**src/rtl/xcalc_unit.sv**
```systemverilog
// xcalc_unit: memory-mapped signed add/sub/mul/div coprocessor.
// Optional divider datapath: define XCALC_DIV_EN to build it.
module xcalc_unit #(
   parameter int OP_W  = 8,
   parameter int BUS_W = 32
) (
   input  logic               clk,
   input  logic               rst,
   input  logic               sel,
   input  logic               we,
   input  logic [1:0]         addr,
   input  logic [BUS_W-1:0]   data_in,
   output logic [BUS_W-1:0]   data_out,
   output logic [2*OP_W-1:0]  result,
   output logic               busy,
   output logic               done,
   output logic               err
);

   localparam int RW = 2 * OP_W;
   localparam int CW = $clog2(OP_W);

   typedef enum logic [1:0] {IDLE, RUN, FIN} state_t;

   state_t          state, state_nx;
   logic [OP_W-1:0] opa, opb, a_q, b_q;
   logic [1:0]      op_q;
   logic [CW-1:0]   cnt;
   logic [RW-1:0]   acc, x;
   logic [OP_W-1:0] y;
   logic            done_sticky, ovf;
   logic            wr, start, last, long_op;
   logic [OP_W:0]   ea, eb, sum;
   logic [RW-1:0]   acc_mul;
   logic [RW-1:0]   res_nx;
   logic            err_nx, ovf_nx;
   logic            unused_bits;

`ifdef XCALC_DIV_EN
   logic [OP_W:0]   shf, dif;
   logic [OP_W-1:0] rem_nx, quo_nx, q_s, r_s;
`endif

   function automatic logic [OP_W-1:0] mag(input logic [OP_W-1:0] v);
      return v[OP_W-1] ? -v : v;
   endfunction

   assign unused_bits = ^data_in[BUS_W-1:OP_W];
   assign wr          = sel & we;
   assign start       = wr && (addr == 2'd2) && (state != RUN);
   assign last        = (cnt == '0);

   // Ops that iterate one bit per cycle get OP_W cycles in RUN.
   always_comb begin
      long_op = (data_in[1:0] == 2'd2);
`ifdef XCALC_DIV_EN
      long_op = long_op | (data_in[1:0] == 2'd3);
`endif
   end

   // FSM state register; reset aborts any operation in flight.
   always_ff @(posedge clk or negedge rst) begin
      if (!rst) state <= IDLE;
      else      state <= state_nx;
   end

   // FSM next state plus busy/done decode.
   always_comb begin
      state_nx = state;
      busy     = 1'b0;
      done     = 1'b0;
      unique case (state)
         IDLE: if (start) state_nx = RUN;
         RUN: begin
            busy = 1'b1;
            if (last) state_nx = FIN;
         end
         FIN: begin
            done     = 1'b1;
            state_nx = start ? RUN : IDLE;
         end
         default: state_nx = IDLE;
      endcase
   end

   // Shift-add multiplier step on magnitudes.
   always_comb acc_mul = acc + (y[0] ? x : '0);

`ifdef XCALC_DIV_EN
   // Restoring divider step: rem in acc low half, quotient shifts into y.
   always_comb begin
      shf = {acc[OP_W-1:0], y[OP_W-1]};
      dif = shf - {1'b0, x[OP_W-1:0]};
      if (!dif[OP_W]) begin
         rem_nx = dif[OP_W-1:0];
         quo_nx = {y[OP_W-2:0], 1'b1};
      end else begin
         rem_nx = shf[OP_W-1:0];
         quo_nx = {y[OP_W-2:0], 1'b0};
      end
      q_s = (a_q[OP_W-1] ^ b_q[OP_W-1]) ? -quo_nx : quo_nx;
      r_s = a_q[OP_W-1] ? -rem_nx : rem_nx;
   end
`endif

   // Value committed to result/err/ovf on the last RUN cycle.
   always_comb begin
      ea     = {a_q[OP_W-1], a_q};
      eb     = {b_q[OP_W-1], b_q};
      sum    = op_q[0] ? ea - eb : ea + eb;
      res_nx = '0;
      err_nx = 1'b0;
      ovf_nx = 1'b0;
      unique case (op_q)
         2'd0, 2'd1: begin
            res_nx = RW'($signed(sum));
            ovf_nx = sum[OP_W] ^ sum[OP_W-1];
         end
         2'd2: begin
            res_nx = (a_q[OP_W-1] ^ b_q[OP_W-1]) ? -acc_mul : acc_mul;
         end
         default: begin
`ifdef XCALC_DIV_EN
            if (b_q == '0) begin
               err_nx = 1'b1;
            end else begin
               res_nx = {r_s, q_s};
               ovf_nx = (a_q == {1'b1, {(OP_W-1){1'b0}}}) && (&b_q);
            end
`else
            err_nx = 1'b1;
`endif
         end
      endcase
   end

   // Bus registers, operand capture, iteration and commit.
   always_ff @(posedge clk or negedge rst) begin
      if (!rst) begin
         opa         <= '0;
         opb         <= '0;
         a_q         <= '0;
         b_q         <= '0;
         op_q        <= '0;
         cnt         <= '0;
         acc         <= '0;
         x           <= '0;
         y           <= '0;
         result      <= '0;
         err         <= 1'b0;
         ovf         <= 1'b0;
         done_sticky <= 1'b0;
      end else begin
         if (wr && addr == 2'd0) opa <= data_in[OP_W-1:0];
         if (wr && addr == 2'd1) opb <= data_in[OP_W-1:0];
         if (start) begin
            op_q        <= data_in[1:0];
            a_q         <= opa;
            b_q         <= opb;
            acc         <= '0;
            done_sticky <= 1'b0;
            cnt         <= long_op ? CW'(OP_W - 1) : '0;
            if (data_in[1:0] == 2'd3) begin
               x <= RW'(mag(opb));
               y <= mag(opa);
            end else begin
               x <= RW'(mag(opa));
               y <= mag(opb);
            end
         end else if (state == RUN) begin
            if (!last) cnt <= cnt - 1'b1;
            if (op_q == 2'd2) begin
               acc <= acc_mul;
               x   <= x << 1;
               y   <= y >> 1;
            end
`ifdef XCALC_DIV_EN
            else if (op_q == 2'd3) begin
               acc <= RW'(rem_nx);
               y   <= quo_nx;
            end
`endif
            if (last) begin
               result      <= res_nx;
               err         <= err_nx;
               ovf         <= ovf_nx;
               done_sticky <= 1'b1;
            end
         end
      end
   end

   // Zero-wait register read mux.
   always_comb begin
      data_out = '0;
      if (sel) begin
         unique case (addr)
            2'd0:    data_out = BUS_W'($signed(opa));
            2'd1:    data_out = BUS_W'($signed(opb));
            2'd2:    data_out = BUS_W'({result[RW-1], ovf, err,
                                        done_sticky, busy});
            default: data_out = BUS_W'($signed(result));
         endcase
      end
   end

endmodule

```
**config.mk**
```make
export PLATFORM = asap7
export DESIGN_NAME = xcalc_unit
export DESIGN_NICKNAME = d
export VERILOG_FILES = /design/src/rtl/xcalc_unit.sv
export SDC_FILE = /design/constraint.sdc
export NUM_CORES = 1
export LEC_CHECK = 0
export BUFFER_PORTS_ARGS = -buffer_cell BUFx2_ASAP7_75t_R
export CAP_MARGIN = 30
export CORE_AREA = 1 1 16.3 16.5
export CORNER = TC
export CTS_BUF_LIST = BUFx8_ASAP7_75t_R
export DETAILED_ROUTE_END_ITERATION = 10
export DIE_AREA = 0 0 17.3 17.5
export PLACE_DENSITY = 0.74
export RECOVER_POWER = 100
export SYNTH_ARGS = -nofsm -noshare
export SYNTH_HDL_FRONTEND = slang
export SYNTH_SLANG_ARGS = --single-unit
```
**constraint.sdc**
```tcl
# times in ps, capacitances in fF
create_clock -name clk -period 683 [get_ports clk]
set_clock_uncertainty 20 [all_clocks]
set_input_delay 34.15 -clock clk [delete_from_list [all_inputs] [get_ports clk]]
set_output_delay 34.15 -clock clk [all_outputs]
set_load 2 [all_outputs]
```
# After elaboration in Yosys (flattened, before gate mapping)

Index checks and enable logic that the tools add are counted.

$add $sub $neg: 7
$mul: 0
Div/mod/pow operators: 0
$lt $le $gt $ge: 0
Equal/unequal tests: 12
Shift operators: 0
Mux-type cells: 34
Bitwise operators: 4
Reductions and logical operators: 18

Operators by type and width:

| cell                 | count |
|---|---|
| $mux W16             | 8 |
| $pmux W32 S3         | 1 |
| $mux W8              | 7 |
| $mux W32             | 1 |
| $pmux W16 S2         | 1 |
| $add A16 B16 Y16     | 1 |
| $neg A16 Y16         | 1 |
| $neg A8 Y8           | 2 |
| $mux W3              | 4 |
| $eq A2 B2 Y1 const B | 5 |
| $add A8 B8 Y9        | 1 |
| $mux W9              | 1 |
| $sub A8 B8 Y9        | 1 |
| $mux W1              | 8 |
| $reduce_and A2 Y1    | 4 |
| $eq A2 B1 Y1 const B | 3 |
| $logic_not A2 Y1     | 3 |
| $ne A2 B2 Y1 const B | 3 |
| $pmux W2 S3          | 1 |
| $reduce_bool A2 Y1   | 3 |
| $logic_and A1 B1 Y1  | 4 |
| $mux W2              | 2 |
| $logic_not A3 Y1     | 1 |
| $reduce_and A3 Y1    | 1 |
| 7 further kinds      | 8 |

Register bits: 98
Latch bits: 0
Bits in writable memories: 0
ROM bits: 0
Output and inout bits: 51
Word-level logic and storage cells: 89
Memories: 0

# Longest topological paths before layout

Gate-level depths: netlist of the first run.

Depth in word-level cells: 5
Gate-level depth with buffers: 16

# Worst setup path after synthesis of the first run

OpenSTA, ideal clock, no wires.

Path type: reg2reg
Start: reg y[0]
End: reg result[14]
Arrival time: 569.3 ps
Data required time: 644.1 ps
Slack: 74.8 ps
Stages on the path, launching flop included: 15
Path buffers: 3
Cell sequence: DFFASRHQNx1 -> BUFx3 -> BUFx2 -> BUFx2 -> OR2x2 -> FAx1 -> OA21x2 -> AO32x1 -> OAI22x1 -> AND4x1 -> OR5x1 -> OR5x1 -> OR5x1 -> OAI21x1 -> OA22x2

Cells in the longest elaborated chain, start to end: 5

Ends and longest elaborated chain:

| element                | RTL line | text |
|---|---|---|
| start, declared        | 30       | `logic [OP_W-1:0] y;` |
| start signal, assigned | 165      | `y <= mag(opa);` |
| start signal, assigned | 168      | `y <= mag(opb);` |
| start signal, assigned | 175      | `y <= y >> 1;` |
| $mux W16 *             | 87       | `always_comb acc_mul = acc + (y[0] ? x : '0);` |
| $add A16 B16 Y16 *     | 87       |  |
| $neg A16 Y16           | 120      | `res_nx = (a_q[OP_W-1] ^ b_q[OP_W-1]) ? -acc_mul : acc_mul;` |
| $mux W16 *             | 120      |  |
| $pmux W16 S2 *         | 114      | `unique case (op_q)` |
| end signal, assigned   | 184      | `result <= res_nx;` |
| end, declared          | 14       | `output logic [2*OP_W-1:0] result,` |

Every way passes the cells marked *; elsewhere a longest branch is shown, timed or not.
A chain may end at the register's enable or synchronous reset.

# Worst setup path after layout of the first run

Same ends and word-level chain as after synthesis.

==> flow_metrics.tcl, run 1 <==
set metrics [dict create \
    status "complete, no violations" \
    core-area_um2 234 \
    h-tree-depth 3 \
    num_io_pins 89 \
    worstPathArrival_ps 625 \
    dr.pass1.iters 4 \
    use_m3_pct 19.7 \
    ys_ff_latch 98 \
    post_dp_cell_area_um2 122 \
    p_per_area_nw_per_um2 9810 \
    switching_share_pct 42.7 \
    drv_cap 0 \
    worst_slack_ps 77.7 \
    io_buffers 64 \
    utilization_pct 54.1 \
    p_sw_mw 0.531 \
    gp_congestion 0.561 \
    max_freq_mhz 1650 \
    grt.busiest_layer "M2" \
    numCtsBuffers 9 \
    die_y_um 17.5 \
    wl_per_cell_um 2.15 \
    tightestPinTransition_ps 244 \
    r2r_end "result[14]" \
    seq_area_frac_synth_pct 32.3 \
    worstHoldStart "data_in[3]" \
    rsz0062_at_grt "no" \
    finalCritPeriodShare_pct 88.6 \
    clkPwrFrac_pct 10.4 \
    design_area_um2 127 \
    syn_area_um2 115 \
    postSynthCellCount 879 \
    rrSetupSlack_ps 78 \
    clk_latency_ps 58 \
    cts_setup_buffers 0 \
    num_rows 57 \
    dp_slack_ps 108 \
    grtUsagem2_pct 23.1 \
    min_path_cells 4 \
    cts_resized 0 \
    cts.sinks 98 \
    start_util_pct 49.1 \
    period_minus_slack_ps 605 \
    max-slew-margin-rel_pct 23.8 \
    hold_class "in2reg" \
    r2r-start "y[0]" \
    cp_max_fo 44 \
    synth_top_area_share_pct 32.3 \
    cts_tree "built" \
    ir_drop_uv 3330 \
    final_cell_mix "DFFASRHQNx1 (98), TIEHIx1 (98), BUFx2 (88)" \
    vias_per_cell 7.51 \
    critPathLaunchType "flip-flop" \
    power_frac_comb_pct 61.5 \
    finalSetupTns_ps 0 \
    m4_usage_pct 1.67 \
    grt_pass1_vias 7366 \
    antenna_cells 0 \
    grt_max_degree 53 \
    critical_path_required_ps 703 \
    clockBufferDepth 2 \
    drive_above_1_share_pct 35.4 \
    p_seq_share_pct 28.1 \
    finalSetupViolations 0 \
    clock-root-buffer "BUFx8" \
    die_area_um2 303 \
    synth_warnings 1 \
    vias 8413 \
    synth.avg_cell_area_um2 0.131 \
    reg2reg_depth 11 \
    dr.first_iter.drc_count 344 \
    gr-usage-all-layers_pct 9.61 \
    final-max-slew-violation-count 0 \
    path_clk_slew_ps 23 \
    synth_cell_type_count 42 \
    fp.dieW_um 17.3 \
    area_growth_pct 10.3 \
    remaining_drc_errors 0 \
    hpwl_um 1760 \
    crit_type "reg2reg" \
    ctsHoldBuffers 19 \
    grt-ovfl-total 0 \
    endpoint_kind "flip-flop" \
    hold_path_end "opb[3]" \
    nNetsFinal 1043 \
    synth_top_area_cell "DFFASRHQNx1" \
    p_leak_nw 89.4 \
    hold_viol_final 0 \
    holdWs_ps 9.33 \
    placedCellCount 1085 \
    yosys-top-cells-area "DFFASRHQNx1 (32%), XNOR2x2 (6.7%), AO21x1 (6.3%)" \
    p_total_mw 1.24 \
    grt_pass1_wl_um 3750 \
    finalNonFillerCells 1120 \
    antenna_left 0 \
    routed_wl_um 2410 \
    p_int_mw 0.712 \
]
[cell type report]
type                    instances  area [um^2]
clock buffers                  10         1.75
clock inverters                 6         1.60
fillers                      1227          108
inverters                      82         3.59
multi-input cells             623         68.5
flip-flops and latches         98         37.1
well taps                     114         3.32
tie cells                      98         4.29
repair buffers                 89         6.56
[cell families after synthesis]
group	share of synthesized area [%]
flops	32.3
compound gates	27.4
other cells	0.0380
buf+inv	8.05
simple gates	20.9
fa+ha+maj	1.62
xor+xnor	9.64
[sequential cells by signal, indices dropped and copies added, names as in the netlist]
register,count
state,2
opb,8
ovf,1
x,16
result,16
a_q,8
opa,8
op_q,2
cnt,3
err,1
b_q,8
done_sticky,1
acc,16
y,8
[power by group through the flow]
stage | registers [mW] | logic (mW) | clock network, mW
global route | 0.356 | 0.798 | 0.135
floorplan | 0.311 | 0.720 | 0
CTS | 0.349 | 0.766 | 0.130
detailed placement | 0.353 | 0.763 | 0
finish | 0.349 | 0.765 | 0.129
global placement | 0.352 | 0.756 | 0
[worst max-delay path, stage by stage (launching register included)]
cell and delay, ps:
DFFASRHQNx1 78, BUFx6f 44, INVx1 60, OA21x2 35, AO32x1 40, OAI22x1 44, NOR3x1 27, OR5x1 62
OR5x1 67, OR5x1 55, OAI21x1 10, OA22x2 23
[cell usage after synthesis]
library cell	n
AND3x1	33
BUFx2	68
OA21x2	61
OA22x2	5
AND5x1	2
INVx2	1
AND2x2	34
OAI22x1	4
XNOR2x2	48
BUFx4f	1
AO222x2	2
AND4x1	9
BUFx3	5
OR5x1	5
OAI21x1	25
AOI211x1	1
XOR2x2	20
AO21x1	83
AO221x1	15
AO22x1	4
AO32x1	8
OR3x1	26
OR2x2	27
OA31x2	7
NOR2x1	55
AO211x2	1
AO31x2	3
AOI22x1	7
AOI21x1	16
BUFx6f	1
OA211x2	35
OR4x1	8
INVx1	81
DFFASRHQNx1	98
NAND2x1	58
XNOR2x1	1
NAND3x1	3
AOI221x1	1
FAx1	4
TIEHIx1	1
MAJx2	8
NOR3x1	4
[layer usage]
layer | wire, um | vias to the layer above | share of wire [%]
M3 | 1200 | 507 | 50
M2 | 906 | 4697 | 38
M1 | - | 3147 | -
M4 | 239 | 58 | 9.9
M7 | 3 | - | 0.12
M6 | 0 | 2 | 0
M5 | 55 | 2 | 2.3
[worst max-delay path by stage]
stage,startpoint,to,slack (ps),depth (start not counted)
after global placement,op_q[0],result[12],115,14
after detailed placement,op_q[0],result[12],108,14
after CTS,op_q[0],result[12],104,14
final,y[0],result[14],78,11
after floorplan,y[0],result[14],75,14
after global routing,y[0],result[14],67,11
(Power assumes the default switching activity.)
==> run 2, diff against run 1 <==
--- a/config.mk
+++ b/config.mk
@@ -12,7 +12,7 @@
 export CTS_BUF_LIST = BUFx8_ASAP7_75t_R
 export DETAILED_ROUTE_END_ITERATION = 10
 export DIE_AREA = 0 0 17.3 17.5
-export PLACE_DENSITY = 0.74
+export PLACE_DENSITY = 0.78
 export RECOVER_POWER = 100
 export SYNTH_ARGS = -nofsm -noshare
 export SYNTH_HDL_FRONTEND = slang
==> run 2 against run 1 <==
Compared with the run above:
- design area shrank 0.82%
- clock-buffer cell count shrank 1
- sequential cell count is the same
- worst hold slack lost 0.93 ps
- critical path depth is the same
- sequential share of layout area grew 0.24 points
- cell count shrank 0.27%
- power shrank 0.80%
- via count grew 0.88%
- critical endpoint unchanged
- largest cell class unchanged
==> flow_metrics.tcl, run 2 (synthesis results as in run 1) <==
set metrics [dict create \
    grt_pass1_wl_um 3690 \
    max-slew-margin-rel_pct 6.65 \
    hpwl_um 1740 \
    fillers 1201 \
    hold_class "in2reg" \
    vias 8487 \
    finalNonFillerCells 1117 \
    dr.pass1.iters 4 \
    io_buffers 64 \
    crit_top_cell "OR5x1" \
    finalSetupViolations 0 \
    max_stage_delay_ps 79 \
    path_clk_slew_ps 25 \
    nNetsFinal 1040 \
    clockBufferDepth 2 \
    remaining_drc_errors 0 \
    dr_wl_m3_um 1170 \
    design_area_um2 126 \
    clk_latency_ps 58 \
    p_total_mw 1.23 \
    wl_per_cell_um 2.09 \
    max_freq_mhz 1660 \
    gr-usage-all-layers_pct 9.35 \
    rsz0062_at_grt "no" \
    antenna_cells 0 \
    crit_type "reg2reg" \
    clock-root-buffer "BUFx8" \
    holdWs_ps 8.40 \
    grt_max_degree 61 \
    drv_cap 0 \
    cts.sinks 98 \
    numCtsBuffers 9 \
    core-area_um2 234 \
    cp_slowest_cell "DFFASRHQNx1" \
    dr.first_iter.drc_count 205 \
    area_growth_pct 9.37 \
    p_leak_nw 88.9 \
    cp_max_fo 44 \
    top_layer_used "M5" \
    post_dp_cell_area_um2 122 \
    largestRegisters "acc (16), result (16), x (16)" \
    dp_slack_ps 110 \
    die_y_um 17.5 \
    placedCellCount 1085 \
    final_cell_mix "DFFASRHQNx1 (98), TIEHIx1 (98), BUFx2 (84)" \
    ir_drop_uv 3520 \
    antenna_left 0 \
    tightestPinTransition_ps 299 \
    worst_slack_ps 79.7 \
    wl_m2_um 861 \
    crit_chain "BUFx6f > INVx1 > OA21x2 > AO32x1 > OAI22x1 > AND4x1 > OR5x1 > OR5x1 > OR5x1 > OAI21x1 > OA22x2" \
    die_area_um2 303 \
    num_io_pins 89 \
    finalCritPeriodShare_pct 88.3 \
    grt-ovfl-total 0 \
    vias_per_cell 7.60 \
    final-max-slew-violation-count 0 \
    route.m4.wl_um 250 \
    finalSetupTns_ps 0 \
    critical_path_required_ps 702 \
    worstPathArrival_ps 623 \
    p_per_area_nw_per_um2 9810 \
    hold_viol_final 0 \
    gp_congestion 0.569 \
    drive_above_1_share_pct 35.1 \
    status "complete, no violations" \
    ctsHoldBuffers 16 \
    h-tree-depth 3 \
    endpoint_kind "flip-flop" \
    utilization_pct 53.7 \
    grt_pass1_vias 7405 \
    critPathLaunchType "flip-flop" \
    routed_wl_um 2340 \
    num_rows 57 \
    cts_tree "built" \
    fp.dieW_um 17.3 \
    cts_setup_buffers 0 \
    cts_resized 0 \
    period_minus_slack_ps 603 \
    start_util_pct 49.1 \
]
[run 2: cell count changes in the layout (fill, tap and decap cells not counted), moves of 2 or more]
cell | previous run | this run
BUFx2 | 88 | 84
CKINVDCx6p67 | 3 | 0
INVx5 | 0 | 2
INVx6 | 2 | 0
INVx8 | 0 | 2
[run 2: worst max-delay path: cells and delay by family, from the launching register on]
| family | cells | cell delay, ps |
|---|---|---|
| AOI/OAI and AO/OA | 5 | 139 |
| buffers and inverters | 2 | 111 |
| DFF | 1 | 79 |
| and+or+nand+nor | 4 | 214 |
[run 2: report_power, final]
part	total (mW)	leakage, nW	internal, mW	switching (mW)
clock network	0.119	3.08	0.0517	0.0676
registers	0.350	16.8	0.250	0.0999
logic	0.764	69.0	0.405	0.359
total	1.23	88.9	0.706	0.527
[run 2: area by class of cell]
type                       instances  area, um^2  share of cell area (%)
multi-input combinational        623        68.5                    54.5
sequential                        98        37.1                    29.5
timing repair buffer              86        6.36                    5.06
tie                               98        4.29                    3.41
inverter                          82        3.59                    2.85
tap                              114        3.32                    2.64
clock buffer                       9        1.57                    1.25
clock inverter                     7       0.948                   0.754
[run 2: routing by layer]
metal  vias to the layer above  GRT usage, %
M6                           0             0
M2                        4724          22.4
M4                          50          1.89
M5                           0          2.00
M3                         573          19.2
M1                        3140             -
M7                           -             0
[run 2: worst paths after layout]
check | cells after the start | endpoint | slack (ps) | from
max in group asynchronous | 3 | acc[4] | 536 | rst
min in group asynchronous | 3 | cnt[2] | 17 | rst
min reg2reg | 1 | done_sticky | 42 | done_sticky
max | 11 | result[14] | 80 | y[0]
max reg2reg | 11 | result[14] | 80 | y[0]
min | 4 | opb[3] | 8 | data_in[3]
==> run 3, diff against run 2 <==
--- a/config.mk
+++ b/config.mk
@@ -7,13 +7,13 @@
 export LEC_CHECK = 0
 export BUFFER_PORTS_ARGS = -buffer_cell BUFx2_ASAP7_75t_R
 export CAP_MARGIN = 30
-export CORE_AREA = 1 1 16.3 16.5
+export CORE_AREA = 1 1 19.3 14
 export CORNER = TC
 export CTS_BUF_LIST = BUFx8_ASAP7_75t_R
 export DETAILED_ROUTE_END_ITERATION = 10
-export DIE_AREA = 0 0 17.3 17.5
+export DIE_AREA = 0 0 20.3 15
 export PLACE_DENSITY = 0.78
-export RECOVER_POWER = 100
+export RECOVER_POWER = 50
 export SYNTH_ARGS = -nofsm -noshare
 export SYNTH_HDL_FRONTEND = slang
 export SYNTH_SLANG_ARGS = --single-unit
==> run 3 against run 2 <==
Compared with the run above:
- critical path depth grew 3
- cell count shrank 1.9%
- routed wire length grew 4.1%
- clock-buffer cell count grew 2
- global-route usage grew 0.40 points
- sequential share of layout area grew 0.19 points
- core utilization grew 0.28 points
- register-to-register slack gained 19 ps
- non-clock buffer count grew 1
- sequential power is essentially flat
- largest cell class unchanged
==> flow_metrics.tcl, run 3 (synthesis results as in run 1) <==
set metrics [dict create \
    status "complete, no violations" \
    cts_tree "built" \
    hpwl_um 1820 \
    p_per_area_nw_per_um2 9910 \
    r2r-start "op_q[0]" \
    p_leak_nw 89.1 \
    p_int_mw 0.713 \
    fp.dieW_um 20.3 \
    power_frac_comb_pct 62.5 \
    num_io_pins 89 \
    route.m4.wl_um 360 \
    cts_setup_buffers 0 \
    antenna_left 0 \
    wl_per_cell_um 2.22 \
    gr-usage-all-layers_pct 9.74 \
    vias_per_cell 7.74 \
    critPathLaunchType "flip-flop" \
    finalNonFillerCells 1096 \
    post_dp_cell_area_um2 122 \
    die_y_um 15 \
    hold_viol_final 0 \
    grt_pass1_vias 7342 \
    top_layer_used "M5" \
    cp_slowest_cell "DFFASRHQNx1" \
    dp_slack_ps 107 \
    max-slew-margin-rel_pct 20.6 \
    io_buffers 64 \
    routed_wl_um 2430 \
    drv_cap 0 \
    hold_class "in2reg" \
    clk_latency_ps 58 \
    final_cell_mix "DFFASRHQNx1 (98), TIEHIx1 (98), AO21x1 (83)" \
    cts.sinks 98 \
    crit_start "op_q[0]" \
    start_util_pct 49.6 \
    switching_share_pct 42.4 \
    largestRegisters "acc (16), result (16), x (16)" \
    dr_wl_m3_um 1040 \
    finalCritPeriodShare_pct 85.6 \
    endpoint_kind "flip-flop" \
    critical_path_required_ps 703 \
    period_minus_slack_ps 584 \
    worstHoldStart "data_in[0]" \
    placedCellCount 1067 \
    max_stage_delay_ps 84 \
    rsz0062_at_grt "no" \
    crit_chain "INVx1 > OR2x2 > XNOR2x2 > FAx1 > INVx1 > FAx1 > AO22x1 > AO22x1 > AND3x1 > AO221x1 > OA211x2 > AOI21x1 > INVx1 > OA21x2" \
    crit_top_cell "INVx1" \
    clkPwrFrac_pct 9.3 \
    tightestPinTransition_ps 254 \
    core-area_um2 232 \
    finalSetupViolations 0 \
    numCtsBuffers 9 \
    p_seq_share_pct 28.2 \
    p_sw_mw 0.525 \
    gp_congestion 0.580 \
    clockBufferDepth 2 \
    grt-ovfl-total 0 \
    worstPathArrival_ps 604 \
    finalSetupTns_ps 0 \
    final-max-slew-violation-count 0 \
    cp_max_fo 9 \
    grt_pass1_wl_um 3820 \
    max_freq_mhz 1710 \
    clock-root-buffer "BUFx8" \
    path_clk_slew_ps 18 \
    num_rows 47 \
    worst_slack_ps 98.5 \
    drive_above_1_share_pct 35.1 \
    crit_type "reg2reg" \
    wl_m2_um 994 \
    dr.first_iter.drc_count 301 \
    grt_max_degree 54 \
    dr.pass1.iters 4 \
    h-tree-depth 3 \
    antenna_cells 0 \
    ctsHoldBuffers 15 \
    area_growth_pct 8.66 \
    design_area_um2 125 \
    die_area_um2 305 \
    remaining_drc_errors 0 \
    ir_drop_uv 2880 \
    nNetsFinal 1041 \
    cts_resized 0 \
    vias 8480 \
]
[run 3: layout make-up]
cell class	count	area, um^2
clock buffer	11	1.92
fill	1205	107
tie	98	4.29
timing repair buffer	87	6.50
inverter	82	3.60
sequential	98	37.1
clock inverter	3	0.204
multi-input combinational	623	68.5
tap	94	2.74
[run 3: power by group through the flow]
stage / sequential, mW / clock (mW) / combinational [mW]
floorplan: 0.311 / 0 / 0.720
global placement: 0.352 / 0 / 0.761
detailed placement: 0.353 / 0 / 0.768
CTS: 0.349 / 0.115 / 0.772
global route: 0.356 / 0.120 / 0.807
finish: 0.350 / 0.115 / 0.773
[run 3: stage by stage]
| step | utilization, % | power [mW] | hold WS, ps |
|---|---|---|---|
| after floorplan | - | 1.03 | -7.01 |
| after global placement | 52.6 | 1.11 | 40.3 |
| after detailed placement | 52.6 | 1.12 | 40.7 |
| after CTS | 54.0 | 1.24 | 2.19 |
| after global routing | 53.9 | 1.28 | 6.75 |
| final | 53.9 | 1.24 | 8.41 |
[run 3: worst paths after layout]
kind,slack [ps],to,cells after the start
max,99,result[13],14
min,8,opa[0],3
max reg2reg,99,result[13],14
min reg2reg,41,done_sticky,1
max in group asynchronous,431,x[2],3
min in group asynchronous,25,x[8],2
[run 3: layer usage]
| metal | global-route usage, % | up-vias |
|---|---|---|
| M1 | - | 3141 |
| M2 | 25.9 | 4686 |
| M3 | 16.9 | 612 |
| M4 | 3.51 | 41 |
| M5 | 1.72 | 0 |
| M6 | 0 | 0 |
| M7 | 0 | - |
[run 3: critical path, delay by kind of cell (launching register included)]
kind / cells / cell delay (ps)
AO/OA/AOI/OAI: 6 / 179
buffers and inverters: 3 / 101
flip-flops: 1 / 84
adder cells (fa/ha/maj): 2 / 73
AND/OR/NAND/NOR: 2 / 70
XOR/XNOR: 1 / 38
